### src/rtl/tm_multislave_pkg.sv
// Shared types and helpers for the multislave traffic manager.
// The table entry is sized for the widest supported configuration; unused upper bits stay zero.
package tm_multislave_pkg;

  localparam int MAX_VCS   = 16;
  localparam int KEY_MAX_W = 16;
  localparam int CNT_MAX_W = 16;

  typedef struct packed {
    logic                 bound;
    logic [KEY_MAX_W-1:0] key;
    logic [CNT_MAX_W-1:0] count;
  } ret_vc_entry_t;

  function automatic int cnt_width(input int n);
    return $clog2(n + 1);
  endfunction

  // Index of the lowest set request bit; 0 when nothing is set.
  function automatic logic [3:0] lowest_index(input logic [MAX_VCS-1:0] req);
    lowest_index = '0;
    for (int i = MAX_VCS - 1; i >= 0; i--) begin
      if (req[i]) lowest_index = 4'(i);
    end
  endfunction

endpackage

### src/rtl/tm_order_fifo.sv
// Show-ahead FIFO recording the return VC of each issued request, in issue order.
// The head reads as zero while empty so the exposed next-VC output is clean after reset.
module tm_order_fifo #(
  parameter int WIDTH = 2,
  parameter int DEPTH = 32
) (
  input  logic                     clk,
  input  logic                     clear,
  input  logic                     push,
  input  logic [WIDTH-1:0]         push_data,
  input  logic                     pop,
  output logic [WIDTH-1:0]         head,
  output logic                     empty,
  output logic [$clog2(DEPTH):0]   count
);

  localparam int AW = $clog2(DEPTH);

  logic [WIDTH-1:0] mem [DEPTH];
  logic [AW:0]      wr_ptr, rd_ptr;
  logic             full, do_push, do_pop;

  assign count   = wr_ptr - rd_ptr;
  assign empty   = (count == '0);
  assign full    = (count == (AW + 1)'(DEPTH));
  assign do_push = push && !full;
  assign do_pop  = pop && !empty;
  assign head    = empty ? '0 : mem[rd_ptr[AW-1:0]];

  always_ff @(posedge clk) begin
    if (clear) begin
      wr_ptr <= '0;
      rd_ptr <= '0;
    end else begin
      if (do_push) wr_ptr <= wr_ptr + (AW + 1)'(1);
      if (do_pop)  rd_ptr <= rd_ptr + (AW + 1)'(1);
    end
  end

  always_ff @(posedge clk) begin
    if (do_push) mem[wr_ptr[AW-1:0]] <= push_data;
  end

endmodule

### src/rtl/tm_master_multislave_vc.sv
// Credit-based NoC master traffic manager binding slave streams to return VCs.
// Define TM_MULTISLAVE_CHECK_EN for simulation-only protocol checks.
module tm_master_multislave_vc
  import tm_multislave_pkg::*;
#(
  parameter int NUM_CREDITS      = 32,
  parameter int ADDRESS_WIDTH    = 4,
  parameter int VC_ADDRESS_WIDTH = 2,
  parameter int WIDTH_DATA       = 36,
  parameter int NUM_RET_VCS      = 4,
  parameter int ORDER_DEPTH      = 32
) (
  input  logic                        clk,
  input  logic                        rst,
  input  logic                        send_valid_in,
  output logic                        send_ready_out,
  input  logic [WIDTH_DATA-1:0]       send_data_in,
  input  logic [ADDRESS_WIDTH-1:0]    send_dest_in,
  input  logic [VC_ADDRESS_WIDTH-1:0] send_vc_in,
  output logic                        send_valid_out,
  output logic [WIDTH_DATA-1:0]       send_data_out,
  output logic [ADDRESS_WIDTH-1:0]    send_dest_out,
  output logic [VC_ADDRESS_WIDTH-1:0] send_vc_out,
  output logic [VC_ADDRESS_WIDTH-1:0] send_ret_vc,
  input  logic                        send_ready_in,
  input  logic [NUM_RET_VCS-1:0]      receive_valid,
  output logic [VC_ADDRESS_WIDTH-1:0] curr_ret_vc,
  output logic                        curr_ret_vc_valid
);

  localparam int ENTRY_W = WIDTH_DATA + ADDRESS_WIDTH + VC_ADDRESS_WIDTH;
  localparam int KEY_W   = VC_ADDRESS_WIDTH + ADDRESS_WIDTH;
  localparam int OCC_W   = $clog2(ORDER_DEPTH) + 1;

  logic [ENTRY_W-1:0]          in_entry, head_p0, tail_p0;
  logic                        vld_head_p0, vld_tail_p0, rdy_p0, push;
  logic [WIDTH_DATA-1:0]       head_data;
  logic [ADDRESS_WIDTH-1:0]    head_dest;
  logic [VC_ADDRESS_WIDTH-1:0] head_vc, sel, ord_head;
  logic [KEY_W-1:0]            head_key;
  ret_vc_entry_t               tbl [NUM_RET_VCS];
  ret_vc_entry_t               tbl_nxt [NUM_RET_VCS];
  logic [MAX_VCS-1:0]          match_req, free_req;
  logic [3:0]                  pick_m, pick_f;
  logic                        has_vc, credit_ok, issue, ord_empty, ord_full;
  logic [OCC_W-1:0]            ord_count;

  // ---- stage p0: two-entry skid buffer, stored as {payload, dest, vc} ----
  assign in_entry       = {send_data_in, send_dest_in, send_vc_in};
  assign push           = send_valid_in && rdy_p0;
  assign send_ready_out = rdy_p0;
  assign head_vc        = head_p0[VC_ADDRESS_WIDTH-1:0];
  assign head_dest      = head_p0[VC_ADDRESS_WIDTH +: ADDRESS_WIDTH];
  assign head_data      = head_p0[ENTRY_W-1 -: WIDTH_DATA];
  assign head_key       = {head_vc, head_dest};

  // push only happens with the tail empty, so a pop never has to shuffle three entries
  always_ff @(posedge clk) begin
    if (rst) begin
      vld_head_p0 <= 1'b0;
      vld_tail_p0 <= 1'b0;
      rdy_p0      <= 1'b1;
    end else if (issue) begin
      vld_head_p0 <= push || vld_tail_p0;
      vld_tail_p0 <= 1'b0;
      rdy_p0      <= 1'b1;
    end else if (push) begin
      vld_head_p0 <= 1'b1;
      vld_tail_p0 <= vld_head_p0;
      rdy_p0      <= !vld_head_p0;
    end
  end

  always_ff @(posedge clk) begin
    if (issue) head_p0 <= push ? in_entry : tail_p0;
    else if (push && !vld_head_p0) head_p0 <= in_entry;
    if (push && vld_head_p0 && !issue) tail_p0 <= in_entry;
  end

  // Return-VC selection: reuse a live binding for this key, else the lowest free VC.
  always_comb begin
    match_req = '0;
    free_req  = '0;
    for (int i = 0; i < NUM_RET_VCS; i++) begin
      match_req[i] = tbl[i].bound && (tbl[i].key == KEY_MAX_W'(head_key));
      free_req[i]  = (tbl[i].count == '0);
    end
  end

  assign pick_m    = lowest_index(match_req);
  assign pick_f    = lowest_index(free_req);
  assign has_vc    = (|match_req) || (|free_req);
  assign sel       = (|match_req) ? VC_ADDRESS_WIDTH'(pick_m) : VC_ADDRESS_WIDTH'(pick_f);
  assign credit_ok = tbl[sel].count < CNT_MAX_W'(NUM_CREDITS);
  assign ord_full  = (ord_count == OCC_W'(ORDER_DEPTH));
  assign issue     = vld_head_p0 && has_vc && credit_ok && send_ready_in && !ord_full;

  always_comb begin
    for (int i = 0; i < NUM_RET_VCS; i++) begin
      tbl_nxt[i]       = tbl[i];
      tbl_nxt[i].count = tbl[i].count
                       + CNT_MAX_W'(issue && (sel == VC_ADDRESS_WIDTH'(i)))
                       - CNT_MAX_W'(receive_valid[i] && (tbl[i].count != '0));
      if (issue && (sel == VC_ADDRESS_WIDTH'(i))) tbl_nxt[i].key = KEY_MAX_W'(head_key);
      tbl_nxt[i].bound = (tbl_nxt[i].count != '0);
    end
  end

  always_ff @(posedge clk) begin
    for (int i = 0; i < NUM_RET_VCS; i++) begin
      if (rst) tbl[i] <= '0;
      else     tbl[i] <= tbl_nxt[i];
    end
  end

  // ---- stage p1: registered issue towards the packetizer ----
  always_ff @(posedge clk) begin
    if (rst) begin
      send_valid_out <= 1'b0;
      send_data_out  <= '0;
      send_dest_out  <= '0;
      send_vc_out    <= '0;
      send_ret_vc    <= '0;
    end else begin
      send_valid_out <= issue;
      if (issue) begin
        send_data_out <= head_data;
        send_dest_out <= head_dest;
        send_vc_out   <= head_vc;
        send_ret_vc   <= sel;
      end
    end
  end

  tm_order_fifo #(
    .WIDTH (VC_ADDRESS_WIDTH),
    .DEPTH (ORDER_DEPTH)
  ) u_order (
    .clk       (clk),
    .clear     (rst),
    .push      (issue),
    .push_data (sel),
    .pop       (|receive_valid),
    .head      (ord_head),
    .empty     (ord_empty),
    .count     (ord_count)
  );

  assign curr_ret_vc       = ord_head;
  assign curr_ret_vc_valid = !ord_empty;

`ifdef TM_MULTISLAVE_CHECK_EN
  if (NUM_RET_VCS > (1 << VC_ADDRESS_WIDTH) || NUM_RET_VCS > MAX_VCS ||
      KEY_W > KEY_MAX_W || cnt_width(NUM_CREDITS) > CNT_MAX_W) begin : g_cfg_err
    $error("tm_master_multislave_vc: unsupported parameter combination");
  end

  always @(posedge clk) begin
    if (!rst) begin
      if (!$onehot0(receive_valid)) begin
        $error("receive_valid is not one-hot0"); $stop;
      end
      if ((|receive_valid) && !curr_ret_vc_valid) begin
        $error("pop of empty order FIFO"); $stop;
      end
      for (int i = 0; i < NUM_RET_VCS; i++) begin
        if (receive_valid[i] && curr_ret_vc != VC_ADDRESS_WIDTH'(i)) begin
          $error("response on VC %0d while VC %0d is due", i, curr_ret_vc); $stop;
        end
        if (receive_valid[i] && tbl[i].count == '0) begin
          $error("credit underflow on VC %0d", i); $stop;
        end
      end
      if (issue && tbl[sel].count >= CNT_MAX_W'(NUM_CREDITS)) begin
        $error("credit overflow on VC %0d", sel); $stop;
      end
    end
  end
`endif

endmodule
### config.mk
export PLATFORM = ihp-sg13g2
export DESIGN_NAME = tm_master_multislave_vc
export DESIGN_NICKNAME = d
export VERILOG_FILES = /design/src/rtl/tm_multislave_pkg.sv /design/src/rtl/tm_order_fifo.sv /design/src/rtl/tm_master_multislave_vc.sv
export SDC_FILE = /design/constraint.sdc
export NUM_CORES = 1
export LEC_CHECK = 0
export ABC_AREA = 1
export BUFFER_PORTS_ARGS = -buffer_cell sg13g2_buf_4
export CORE_ASPECT_RATIO = 0.8
export CORE_MARGIN = 20
export CORE_UTILIZATION = 50
export CTS_BUF_LIST = sg13g2_buf_4 sg13g2_buf_8
export CTS_CLUSTER_SIZE = 4
export DETAILED_ROUTE_END_ITERATION = 12
export PLACE_DENSITY_LB_ADDON = 0.3
export SLEW_MARGIN = 20
export SYNTH_ARGS = -nofsm -noshare
export SYNTH_HDL_FRONTEND = slang
export SYNTH_SLANG_ARGS = --single-unit
### constraint.sdc
create_clock -name clk -period 7 [get_ports clk]
set_input_delay 1.05 -clock clk [delete_from_list [all_inputs] [get_ports clk]]
set_output_delay 1.05 -clock clk [all_outputs]
set_load 0.02 [all_outputs]
==> results.md, run 1 <==
* Pin count of the biggest net entering global routing at 17
* # clock sinks at 305
* Sequential-to-total area share from yosys stat at 0.491
* Average wire length per cell after detail routing at 21.9 um
* Outcome: complete, but fails checks
* Net total in the final layout at 2557
* Std-Cell Core Area at 59400 um^2
* Number of top-level pins at 99
* RSZ-0062 raised after global routing: false
* Final cycle utilization of the critical path at 0.457
* Maximum frequency from static timing analysis at 312 MHz
* Distinct cell type count of the synthesized netlist at 35
* Number of antenna violations at the first check in global routing at 0
* Die outline area at just over 80000 um^2
* Count of input and output buffers at slightly below 100
* Share of synthesized cell area in and, or, nand and nor gates at 0.206
* Power share of the sequential group at 0.469
* Post-route ant nets at 0
* Number of placement rows at 57
* Clock latency at the later pin of the worst-skew pair at 0.34 ns
* Routed Metal2 length at 29100 um
* Antenna cell count at 0
* Int Power at 4.64 mW
* Number of global-route vias before repair at 14.2k
* Transition time at the pin with the least slew margin at 0.512 ns
* Overall routing resource usage at 0.0876
* Tap cells at 0
* Startpoint of the lowest-slack hold path: tail_p0[27]
* Cells taking the most area after synthesis: sg13g2_dfrbpq_1 49%, sg13g2_o21ai_1 8.9%, sg13g2_nand2_1 7.0%
* Number of gates resized after CTS at 0
* Via density at ~5.5
* Synthesized area per cell at 14.7 um^2
* Worst IR Drop VDD at 4.55 mV
* 1st-pass router iterations at 5
* Count of hold-fix buffers inserted at cts at 0
* Compound-gate portion of the synthesized area at 0.144
* Final sum of negative setup slack at 0 ns
* Die Span Y at 261 um
* Via count at 13.8k
* Max-cap check violation count at 0
* Most used DFF post-synth: sg13g2_dfrbpq_1
* Leakage at 1690 nW
* Psw at 1.92 mW
* Time the final worst path needs with I/O delays and setup at approximately 3.2 ns
* Critical register-to-register path endpoint: tbl[1][32]
* Sw Share at 0.293
* Post-CTS setup buffer count at 0
* Total clock buffers created by CTS at 94
* Clock-pin slew on the worst setup and hold paths at 0.02 ns
* Routability-driven placement congestion ratio at 0.498
* Number of fillers in the final layout at 3169
* Sink of the worst hold path: tail_p0[27]
* WL final at between 50000 and 60000 um
* Synth Cell Area at 30400 um^2
* Util after Layout at 0.597
* Worst-path fanout max at 8
* Die X at 316 um
* Synth warnings at 1
* Detailed placer's ending HPWL at between 40000 and 50000 um
* XOR/XNOR share of the synthesized area at 0.0587
* Number of failing setup endpoints in the final timing report at 0
* GR Overflow Total at 0
* Tightest slew margin relative to the limit at 0.796
* Startpoint class of the critical path: register
* Metal3 WL at 24600 um
* Synthesis-to-finish area growth at 16.5%
* Worst path required time at slightly above 7 ns
* Wire length of the first global-routing pass at 88300 um
* Final number of max-transition violations at 0
* P per Cell Area at 185 nW/um^2
* Critical register-to-register path startpoint: head_p0[3]
* Category of the worst setup path capture point: register
* Data arrival time of the worst path at 3.41 ns
* Fraction of synthesized area in multiplexers at 0.000596
* Number of stages on the worst hold path at 2
* Violations in the final reports: max-fanout violations
* Pins over their fanout limit at 1
* Starting Density at 0.512
* Routed wire length on Metal4 at 1280 um
* Slack of the worst reg-to-reg path at 3.80 ns
* Clock share of power at 0.236
* Layout Skew at 0.00938 ns
* Number of cells on the worst reg-to-reg path at 27
* Setup Crit Path Kind: reg -> reg
* Post-synthesis sequential element count at 305
* Clock buffer depth at 3
* Number of design-rule violations left by the first detailed-router iteration at 640
* Area share of the largest cell type after synthesis at 0.491
* Count of endpoints failing hold in the final timing report at 0
* Yosys top cell by area: sg13g2_dfrbpq_1
* Combinational fraction of design power at 0.295
* Combinational family with the most area after synthesis: simple AND/OR/NAND/NOR gates
* Synth Instances at 2075
* Clock tree from TritonCTS: built
* CTS Root Cell: sg13g2_buf_8
* CTS H-tree depth at 4
* HP Class: reg -> reg
* Detailed-route DRC error count at 0
* Proportion of layout cells with a drive suffix above 1 at 0.114
[placed cells by master (no fill, tap or decap), types with 36 or more instances in the layout]
cell type	n
sg13g2_nand2_1	292
sg13g2_nand3_1	100
sg13g2_buf_8	97
sg13g2_dfrbpq_1	305
sg13g2_xor2_1	55
sg13g2_o21ai_1	299
sg13g2_xnor2_1	68
sg13g2_tiehi	305
sg13g2_nand2_2	36
sg13g2_buf_4	98
sg13g2_a21oi_1	160
sg13g2_inv_1	226
sg13g2_nor2_1	179
sg13g2_buf_1	101
[routing by layer]
layer,global-route usage,part of all wire,vias to the layer above
Metal4,0.00102,0.023,4
Metal2,0.210,0.53,6133
Metal3,0.145,0.45,238
Metal1,-,-,7392
Metal5,0,0.00015,-
[synthesized netlist by cell type, types with 5 or more instances]
| library cell | number |
|---|---|
| sg13g2_dfrbpq_1 | 305 |
| sg13g2_o21ai_1 | 299 |
| sg13g2_nand2_1 | 292 |
| sg13g2_inv_1 | 225 |
| sg13g2_nor2_1 | 179 |
| sg13g2_a21oi_1 | 160 |
| sg13g2_buf_1 | 117 |
| sg13g2_nand3_1 | 100 |
| sg13g2_xnor2_1 | 68 |
| sg13g2_xor2_1 | 55 |
| sg13g2_nand2_2 | 36 |
| sg13g2_nand2b_1 | 33 |
| sg13g2_nor2_2 | 27 |
| sg13g2_and2_1 | 23 |
| sg13g2_buf_4 | 22 |
| sg13g2_nor2b_1 | 19 |
| sg13g2_nor3_1 | 18 |
| sg13g2_buf_8 | 15 |
| sg13g2_buf_2 | 13 |
| sg13g2_nand4_1 | 12 |
| sg13g2_inv_2 | 9 |
| sg13g2_nand3b_1 | 9 |
| sg13g2_a21o_1 | 8 |
| sg13g2_inv_4 | 6 |
| sg13g2_a22oi_1 | 5 |
[registers in the layout (all words and copies together), names as in the netlist, named ones only]
| name | count |
|---|---|
| send_dest_out | 4 |
| u_order.rd_ptr | 6 |
| send_ready_out | 1 |
| vld_tail_p0 | 1 |
| tail_p0 | 42 |
| vld_head_p0 | 1 |
| send_data_out | 36 |
| u_order.wr_ptr | 6 |
| send_ret_vc | 2 |
| head_p0 | 42 |
| u_order.mem | 64 |
| send_valid_out | 1 |
| send_vc_out | 2 |
| tbl | 92 |
[stage by stage]
step	worst slack [ns]	std cells	total power [mW]	cell area, um^2	hold WS, ns
floorplan	4.20	2379	4.65	32600	0.266
global placement	3.86	2411	4.95	33100	0.276
detailed placement	3.75	2411	5.00	33100	0.281
CTS	3.79	2510	6.56	35400	0.289
global route	3.45	2510	6.92	35400	0.300
finish	3.80	2510	6.56	35400	0.286
[cell type report]
type / count / area (um^2) / area share
tie: 305 / 2210 / 0.0625
multi-input combinational: 1360 / 12400 / 0.351
inverter: 242 / 1390 / 0.0393
clock buffer: 97 / 2290 / 0.0646
timing repair buffer: 199 / 2160 / 0.0608
clock inverter: 2 / 12.7 / 0.000358
sequential: 305 / 14900 / 0.422
[power groups by stage]
stage | clock network [mW] | logic (mW) | registers (mW)
after floorplan | 0 | 1.66 | 2.99
after global placement | 0 | 1.86 | 3.09
after detailed placement | 0 | 1.91 | 3.10
after CTS | 1.57 | 1.92 | 3.08
after global routing | 1.64 | 2.17 | 3.11
final | 1.55 | 1.93 | 3.08
[cells by family after synthesis]
kind of cell / Yosys count
AND/OR/NAND/NOR: 760
XOR/XNOR: 123
multiplexers: 1
flip-flops: 305
other: 1
buffers and inverters: 409
AO/OA/AOI/OAI: 476
[critical path: stages (launching register included)]
cell and delay [ns]:
sg13g2_dfrbpq_1 0.31, sg13g2_inv_4 0.11, sg13g2_nor2_1 0.10, sg13g2_nor2_1 0.06, sg13g2_nand2_1 0.05, sg13g2_nor2_1 0.04, sg13g2_nand2_1 0.08, sg13g2_inv_1 0.06
sg13g2_nor2_2 0.08, sg13g2_nand2_1 0.11, sg13g2_nor2_2 0.07, sg13g2_nor2b_1 0.11, sg13g2_nand3_1 0.07, sg13g2_nand2_2 0.07, sg13g2_nor2b_2 0.08, sg13g2_nand2_2 0.19
sg13g2_nor2_2 0.23, sg13g2_nand2b_2 0.11, sg13g2_o21ai_1 0.19, sg13g2_nand2_2 0.09, sg13g2_o21ai_1 0.15, sg13g2_nand4_1 0.13, sg13g2_nand2_1 0.08, sg13g2_xnor2_1 0.09
sg13g2_nor2_1 0.13, sg13g2_nand3_1 0.11, sg13g2_nor3_1 0.13, sg13g2_nor2_1 0.05
[worst max-delay path by stage]
stage / depth (start not counted) / slack (ns) / end / start
6_report: 27 / 3.80 / tbl[1][32] / head_p0[3]
5_1_grt: 31 / 3.45 / tbl[3][32] / head_p0[5]
4_1_cts: 31 / 3.79 / tbl[3][32] / head_p0[5]
3_3_place_gp: 22 / 3.86 / tbl[3][32] / send_ready_in
2_1_floorplan: 23 / 4.20 / tbl[3][32] / send_ready_in
3_5_place_dp: 19 / 3.75 / tbl[1][32] / send_ready_in
No activity file was read; power rests on OpenSTA's default activity.
==> run 2, diff against run 1 <==
- clock period: 7 -> 3 ns (I/O delays scaled with it)
==> run 2 against run 1 <==
Global-route usage about the same. Largest cell class unchanged. Fmax grew 10%. Via count is 1.9% higher. First-iteration DRC count shrank 5.2%. The flow still finishes with violations (max-fanout violations). Register-to-register slack got worse by 3.7 ns. Utilization increased by 0.80 points.
==> results.md, run 2 (synthesis gave the netlist of run 1 again) <==
* Category of the worst setup path capture point: register
* Routability-driven placement congestion ratio at 0.502
* Die outline area at 82300 um^2
* Data arrival time of the worst path at between 3 and 4 ns
* Number of top-level pins at 99
* Clock latency at the later pin of the worst-skew pair at 0.34 ns
* Detailed-route DRC error count at 0
* Final cycle utilization of the critical path at 0.966
* Time the final worst path needs with I/O delays and setup at between 2 and 3 ns
* Average wire length per cell after detail routing at 21.8 um
* Total power at 15.5 mW
* Synthesis-to-finish area growth at 18.1%
* Die X at approximately 320 um
* Register with the most flip-flops: tbl
* Die Span Y at 261 um
* Number of instances in the placed design at 2428
* Max-cap check violation count at 0
* Clock buffer depth at 3
* Most frequent cells in the layout: 305 x sg13g2_tiehi, 299 x sg13g2_o21ai_1, 288 x sg13g2_dfrbpq_1
* Tightest slew margin relative to the limit at 0.797
* Final number of max-transition violations at 0
* Worst-path fanout max at 7
* Final sum of negative setup slack at 0 ns
* Source of the critical timing path: tbl[1][2]
* # clock sinks at 305
* Via density at 5.49
* Total clock buffers created by CTS at between 90 and 100
* Maximum frequency from static timing analysis at 345 MHz
* CTS Root Cell: sg13g2_buf_8
* GR Overflow Total at 0
* Pin count of the biggest net entering global routing at 17
* Number of failing setup endpoints in the final timing report at 0
* Clock tree from TritonCTS: built
* Critical register-to-register path startpoint: tbl[1][2]
* Count of placed standard cells in the final layout, fillers left out at 2555
* Setup Crit Path Kind: reg -> reg
* Number of global-route vias before repair at 14.3k
* Net total in the final layout at between 2k and 3k
* Layout Skew at 0.0128 ns
* Antenna cell count at 0
* Startpoint of the lowest-slack hold path: u_order.mem[24][1]
* Number of design-rule violations left by the first detailed-router iteration at 607
* HP Class: reg -> reg
* WL final at about 56000 um
* Count of endpoints failing hold in the final timing report at 0
* Outcome: complete, but fails checks
* Proportion of layout cells with a drive suffix above 1 at 0.129
* CTS H-tree depth at 4
* Worst IR Drop VDD at 9.79 mV
* Wire length of the first global-routing pass at 89000 um
* Number of antenna violations at the first check in global routing at 0
* Std-Cell Core Area at 59400 um^2
* Final design area excluding fillers at 35900 um^2
* Count of input and output buffers at between 90 and 100
* Most common cell after layout, fill and taps aside: sg13g2_tiehi
* 1st-pass router iterations at 4
* Tap cells at 0
* Worst path required time at 3.22 ns
* Starting Density at 0.512
* Pins over their fanout limit at 1
* Detailed placer's ending HPWL at 43000 um
* Flip-flop count of the largest register after layout at just over 90
* Number of placement rows at 57
* Instance area after placement at 33300 um^2
* Post-route ant nets at 0
* P per Cell Area at 431 nW/um^2
* Startpoint class of the critical path: register
* Clock-pin slew on the worst setup and hold paths at 0.02 ns
* Transition time at the pin with the least slew margin at 0.510 ns
* Overall routing resource usage at 0.0878
* Violations in the final reports: max-fanout violations
* Leakage at 1670 nW
* Via count at 14.0k
-- run 2: final cells by class --
cell class | count | area [um^2]
clock buffer | 97 | 2290
clock inverter | 2 | 12.7
fill | 3139 | 23400
inverter | 242 | 1400
multi-input combinational | 1360 | 12500
sequential | 305 | 15000
tie | 305 | 2210
timing repair buffer | 244 | 2550
-- run 2: stage by stage --
stage	hold WS, ns	setup slack [ns]	utilization
after global routing	0.249	-0.0914	0.605
after detailed placement	0.281	0.00190	0.561
after CTS	0.261	0.00328	0.600
after global placement	0.275	0.130	0.561
final	0.286	0.103	0.605
after floorplan	0.266	0.481	-
-- run 2: routing by layer --
layer	share of wire	vias to the layer above	wire (um)	GRT usage
Metal1	-	7488	-	-
Metal2	0.53	6232	29600	0.212
Metal3	0.44	300	24400	0.145
Metal4	0.027	6	1520	0.000460
Metal5	0.00025	-	14	0
-- run 2: final timing paths --
check                  endpoint  slack [ns]  depth (start not counted)
max                  tbl[3][32]        0.10                         27
min          u_order.mem[24][1]        0.29                          2
max reg2reg          tbl[3][32]        0.10                         27
min reg2reg  u_order.mem[24][1]        0.29                          2
-- run 2: power breakdown --
group	switching [mW]	internal [mW]
registers	0.412	6.79
clock network	1.27	2.36
logic	2.87	1.77
total	4.56	10.9
-- run 2: critical path: stages, from the launching register on --
cell and delay (ns):
sg13g2_dfrbpq_2 0.20, sg13g2_nor2_2 0.08, sg13g2_nand3_1 0.14, sg13g2_nor2_2 0.10, sg13g2_nand3_1 0.17, sg13g2_a21oi_1 0.11, sg13g2_nand2_1 0.07, sg13g2_nand2_2 0.06
sg13g2_nor2_2 0.06, sg13g2_nand2_2 0.04, sg13g2_nor2b_2 0.14, sg13g2_nand2_2 0.09, sg13g2_buf_4 0.10, sg13g2_inv_8 0.03, sg13g2_nand2_2 0.11, sg13g2_xnor2_1 0.16
sg13g2_nand2_2 0.11, sg13g2_nor2_1 0.12, sg13g2_nand2_2 0.09, sg13g2_o21ai_1 0.15, sg13g2_xor2_1 0.19, sg13g2_nand2_2 0.07, sg13g2_nor3_2 0.07, sg13g2_nand3_1 0.10
sg13g2_nor2_2 0.07, sg13g2_nand2_2 0.05, sg13g2_nor2_2 0.06, sg13g2_nor2_1 0.03
-- run 2: repair_timing --
action	in CTS	in global routing
pin swaps	1	25
resized for setup	0	33
hold buffers	0	0
hold endpoints to repair	0	0
setup endpoints to repair	1	14
setup buffers	1	27
==> run 3, diff against run 2 <==
- clock period: 3 -> 3.55 ns (I/O delays scaled with it)
==> run 3 against run 2 <==
The flow still finishes with violations (max-fanout violations). Design area fell by 1.2%. Fmax fell by 7.7%. Non-clock buffer count fell by 40. Sequential power fell by 16%. Utilization fell by 0.74 points. Hold slack got worse by 0.00085 ns. Routed wire length fell by 1.0%. Via count fell by 1.8%. Clock skew rose by 0.0024 ns. Critical path type unchanged. Highest routed layer is now Metal4.
==> results.md, run 3 (synthesis gave the netlist of run 1 again) <==
* Setup Crit Path Kind: reg -> reg
* Multi-input combinational cell area at 12400 um^2
* Metal4 Resource Use GR at 0.00128
* Max-cap check violation count at 0
* Clock-pin slew on the worst setup and hold paths at approximately 0.02 ns
* Setup slack after layout at approximately 0.41 ns
* 1st-pass router iterations at 4
* # clock sinks at 305
* Number of fillers in the final layout at 3163
* Startpoint class of the critical path: register
* Detailed placer's ending HPWL at 43100 um
* CTS Root Cell: sg13g2_buf_8
* Post-CTS setup buffer count at 0
* P per Cell Area at between 300 and 400 nW/um^2
* DP Worst Slack at about 0.42 ns
* Tap cells at 0
* Pin count of the biggest net entering global routing at 17
* Total clock buffers created by CTS at 94
* Maximum frequency from static timing analysis at approximately 320 MHz
* Register with the most flip-flops: tbl
* Data arrival time of the worst path at 3.35 ns
* Count of hold-fix buffers inserted at cts at 0
* Violations in the final reports: max-fanout violations
* Category of the worst setup path capture point: register
* Number of global-route vias before repair at 14.3k
* Count of input and output buffers at 98
* RSZ-0062 raised after global routing: false
* Number of antenna violations at the first check in global routing at 0
* Transition time at the pin with the least slew margin at between 0.4 and 0.5 ns
* Clock tree from TritonCTS: built
* Flip-flop count of the largest register after layout at 92
* Wire length of the first global-routing pass at between 80000 and 90000 um
* Final cycle utilization of the critical path at 0.884
* Routability-driven placement congestion ratio at 0.507
* Synthesis-to-finish area growth at 16.6%
* Layout Skew at 0.0152 ns
* Startpoint of the lowest-slack hold path: u_order.mem[24][1]
* Total power at 13.0 mW
* CTS H-tree depth at 4
* Sink of the worst hold path: u_order.mem[24][1]
* Tightest slew margin relative to the limit at 0.812
* Util after Layout at 0.598
* Overall routing resource usage at 0.0876
* Metal2 Track Usage GR at 0.207
* Number of design-rule violations left by the first detailed-router iteration at 475
* Die Span Y at approximately 260 um
* GR Overflow Total at 0
* Most frequent cells in the layout: 305 x sg13g2_dfrbpq_1, 305 x sg13g2_tiehi, 299 x sg13g2_o21ai_1
* Final sum of negative setup slack at 0 ns
* Critical register-to-register path startpoint: tbl[2][4]
* Leakage at 1680 nW
* Pins over their fanout limit at 1
* Via count at 13.8k
* Number of top-level pins at 99
* Antenna cell count at 0
* Final number of max-transition violations at 0
* Number of failing setup endpoints in the final timing report at 0
* Number of placement rows at 57
* Via density at between 5 and 6
* Number of cells on the worst reg-to-reg path at 27
* WL final at ~55000 um
* Slack of the worst reg-to-reg path at between 0.4 and 0.5 ns
* Critical register-to-register path endpoint: tbl[3][32]
* Number of gates resized after CTS at 0
* Metal3 track demand over resource at 0.147
* Post-route ant nets at 0
* Count of endpoints failing hold in the final timing report at 0
* Worst path required time at 3.76 ns
* Number of stages on the worst hold path at 2
* Clock buffer depth at 3
* Worst-path fanout max at 8
* Starting Density at 0.512
* Clock latency at the later pin of the worst-skew pair at 0.34 ns
* Register Area at 14900 um^2
* Most used routing layer in global routing: Metal2
* Worst IR Drop VDD at 7.27 mV
* Worst hold slack across all endpoints at 0.285 ns
* Net total in the final layout at 2562
* HP Class: reg -> reg
* Die outline area at just over 80000 um^2
* Outcome: complete, but fails checks
* Std-Cell Core Area at 59400 um^2
* Time the final worst path needs with I/O delays and setup at 3.14 ns
* Proportion of layout cells with a drive suffix above 1 at 0.113
* Die X at 316 um
* Average wire length per cell after detail routing at 21.9 um
* Detailed-route DRC error count at 0
[run 3: worst max path at each step]
stage               start    endpoint
6_report        tbl[2][4]  tbl[3][32]
5_1_grt         tbl[2][8]  tbl[3][32]
4_1_cts         tbl[2][8]  tbl[3][32]
3_5_place_dp    tbl[2][9]  tbl[3][32]
3_3_place_gp    tbl[2][9]  tbl[3][32]
2_1_floorplan  tbl[3][12]  tbl[3][32]
[run 3: power breakdown]
| group | internal [mW] | switching (mW) |
|---|---|---|
| clock network | 2.00 | 1.08 |
| logic | 1.43 | 2.40 |
| registers | 5.72 | 0.349 |
[run 3: through the flow]
| step | instance area (um^2) | cells |
|---|---|---|
| 6_report | 35500 | 2515 |
| 5_1_grt | 35500 | 2515 |
| 4_1_cts | 35500 | 2515 |
| 3_5_place_dp | 33200 | 2416 |
| 3_3_place_gp | 33200 | 2416 |
| 2_1_floorplan | 32600 | 2379 |
[run 3: layout make-up]
type                            count  share of cell area
Tie cell                          305              0.0624
Clock buffer                       97              0.0645
Clock inverter                      2            0.000358
Multi-Input combinational cell   1360               0.351
Timing Repair Buffer              204              0.0618
Sequential cell                   305               0.421
Inverter                          242              0.0392
[run 3: per-layer routing]
| metal | share of wire | wire length (um) |
|---|---|---|
| Metal5 | 0 | 0 |
| Metal3 | 0.45 | 24800 |
| Metal4 | 0.023 | 1260 |
| Metal2 | 0.53 | 29000 |
[run 3: worst max-delay path, cell delays in order (launching register included)]
cell             delay, ns
sg13g2_dfrbpq_1       0.22
sg13g2_inv_2          0.06
sg13g2_nand2_1        0.11
sg13g2_nor2_1         0.09
sg13g2_nand3_1        0.23
sg13g2_o21ai_1        0.19
sg13g2_nand2_2        0.11
sg13g2_nand2_2        0.04
sg13g2_nand2_2        0.09
sg13g2_nand3_1        0.07
sg13g2_nand2_2        0.06
sg13g2_nor2b_2        0.08
sg13g2_nand2_2        0.18
sg13g2_inv_8          0.05
sg13g2_nand2_2        0.15
sg13g2_xnor2_1        0.17
sg13g2_nand2_2        0.10
sg13g2_o21ai_1        0.22
sg13g2_nand3_1        0.16
sg13g2_nand2_2        0.07
sg13g2_nand2_2        0.05
sg13g2_nand2_2        0.04
sg13g2_xor2_1         0.13
sg13g2_nand3_1        0.13
sg13g2_nor2_2         0.08
sg13g2_nand2_2        0.06
sg13g2_nor2_2         0.06
sg13g2_nor2_1         0.03
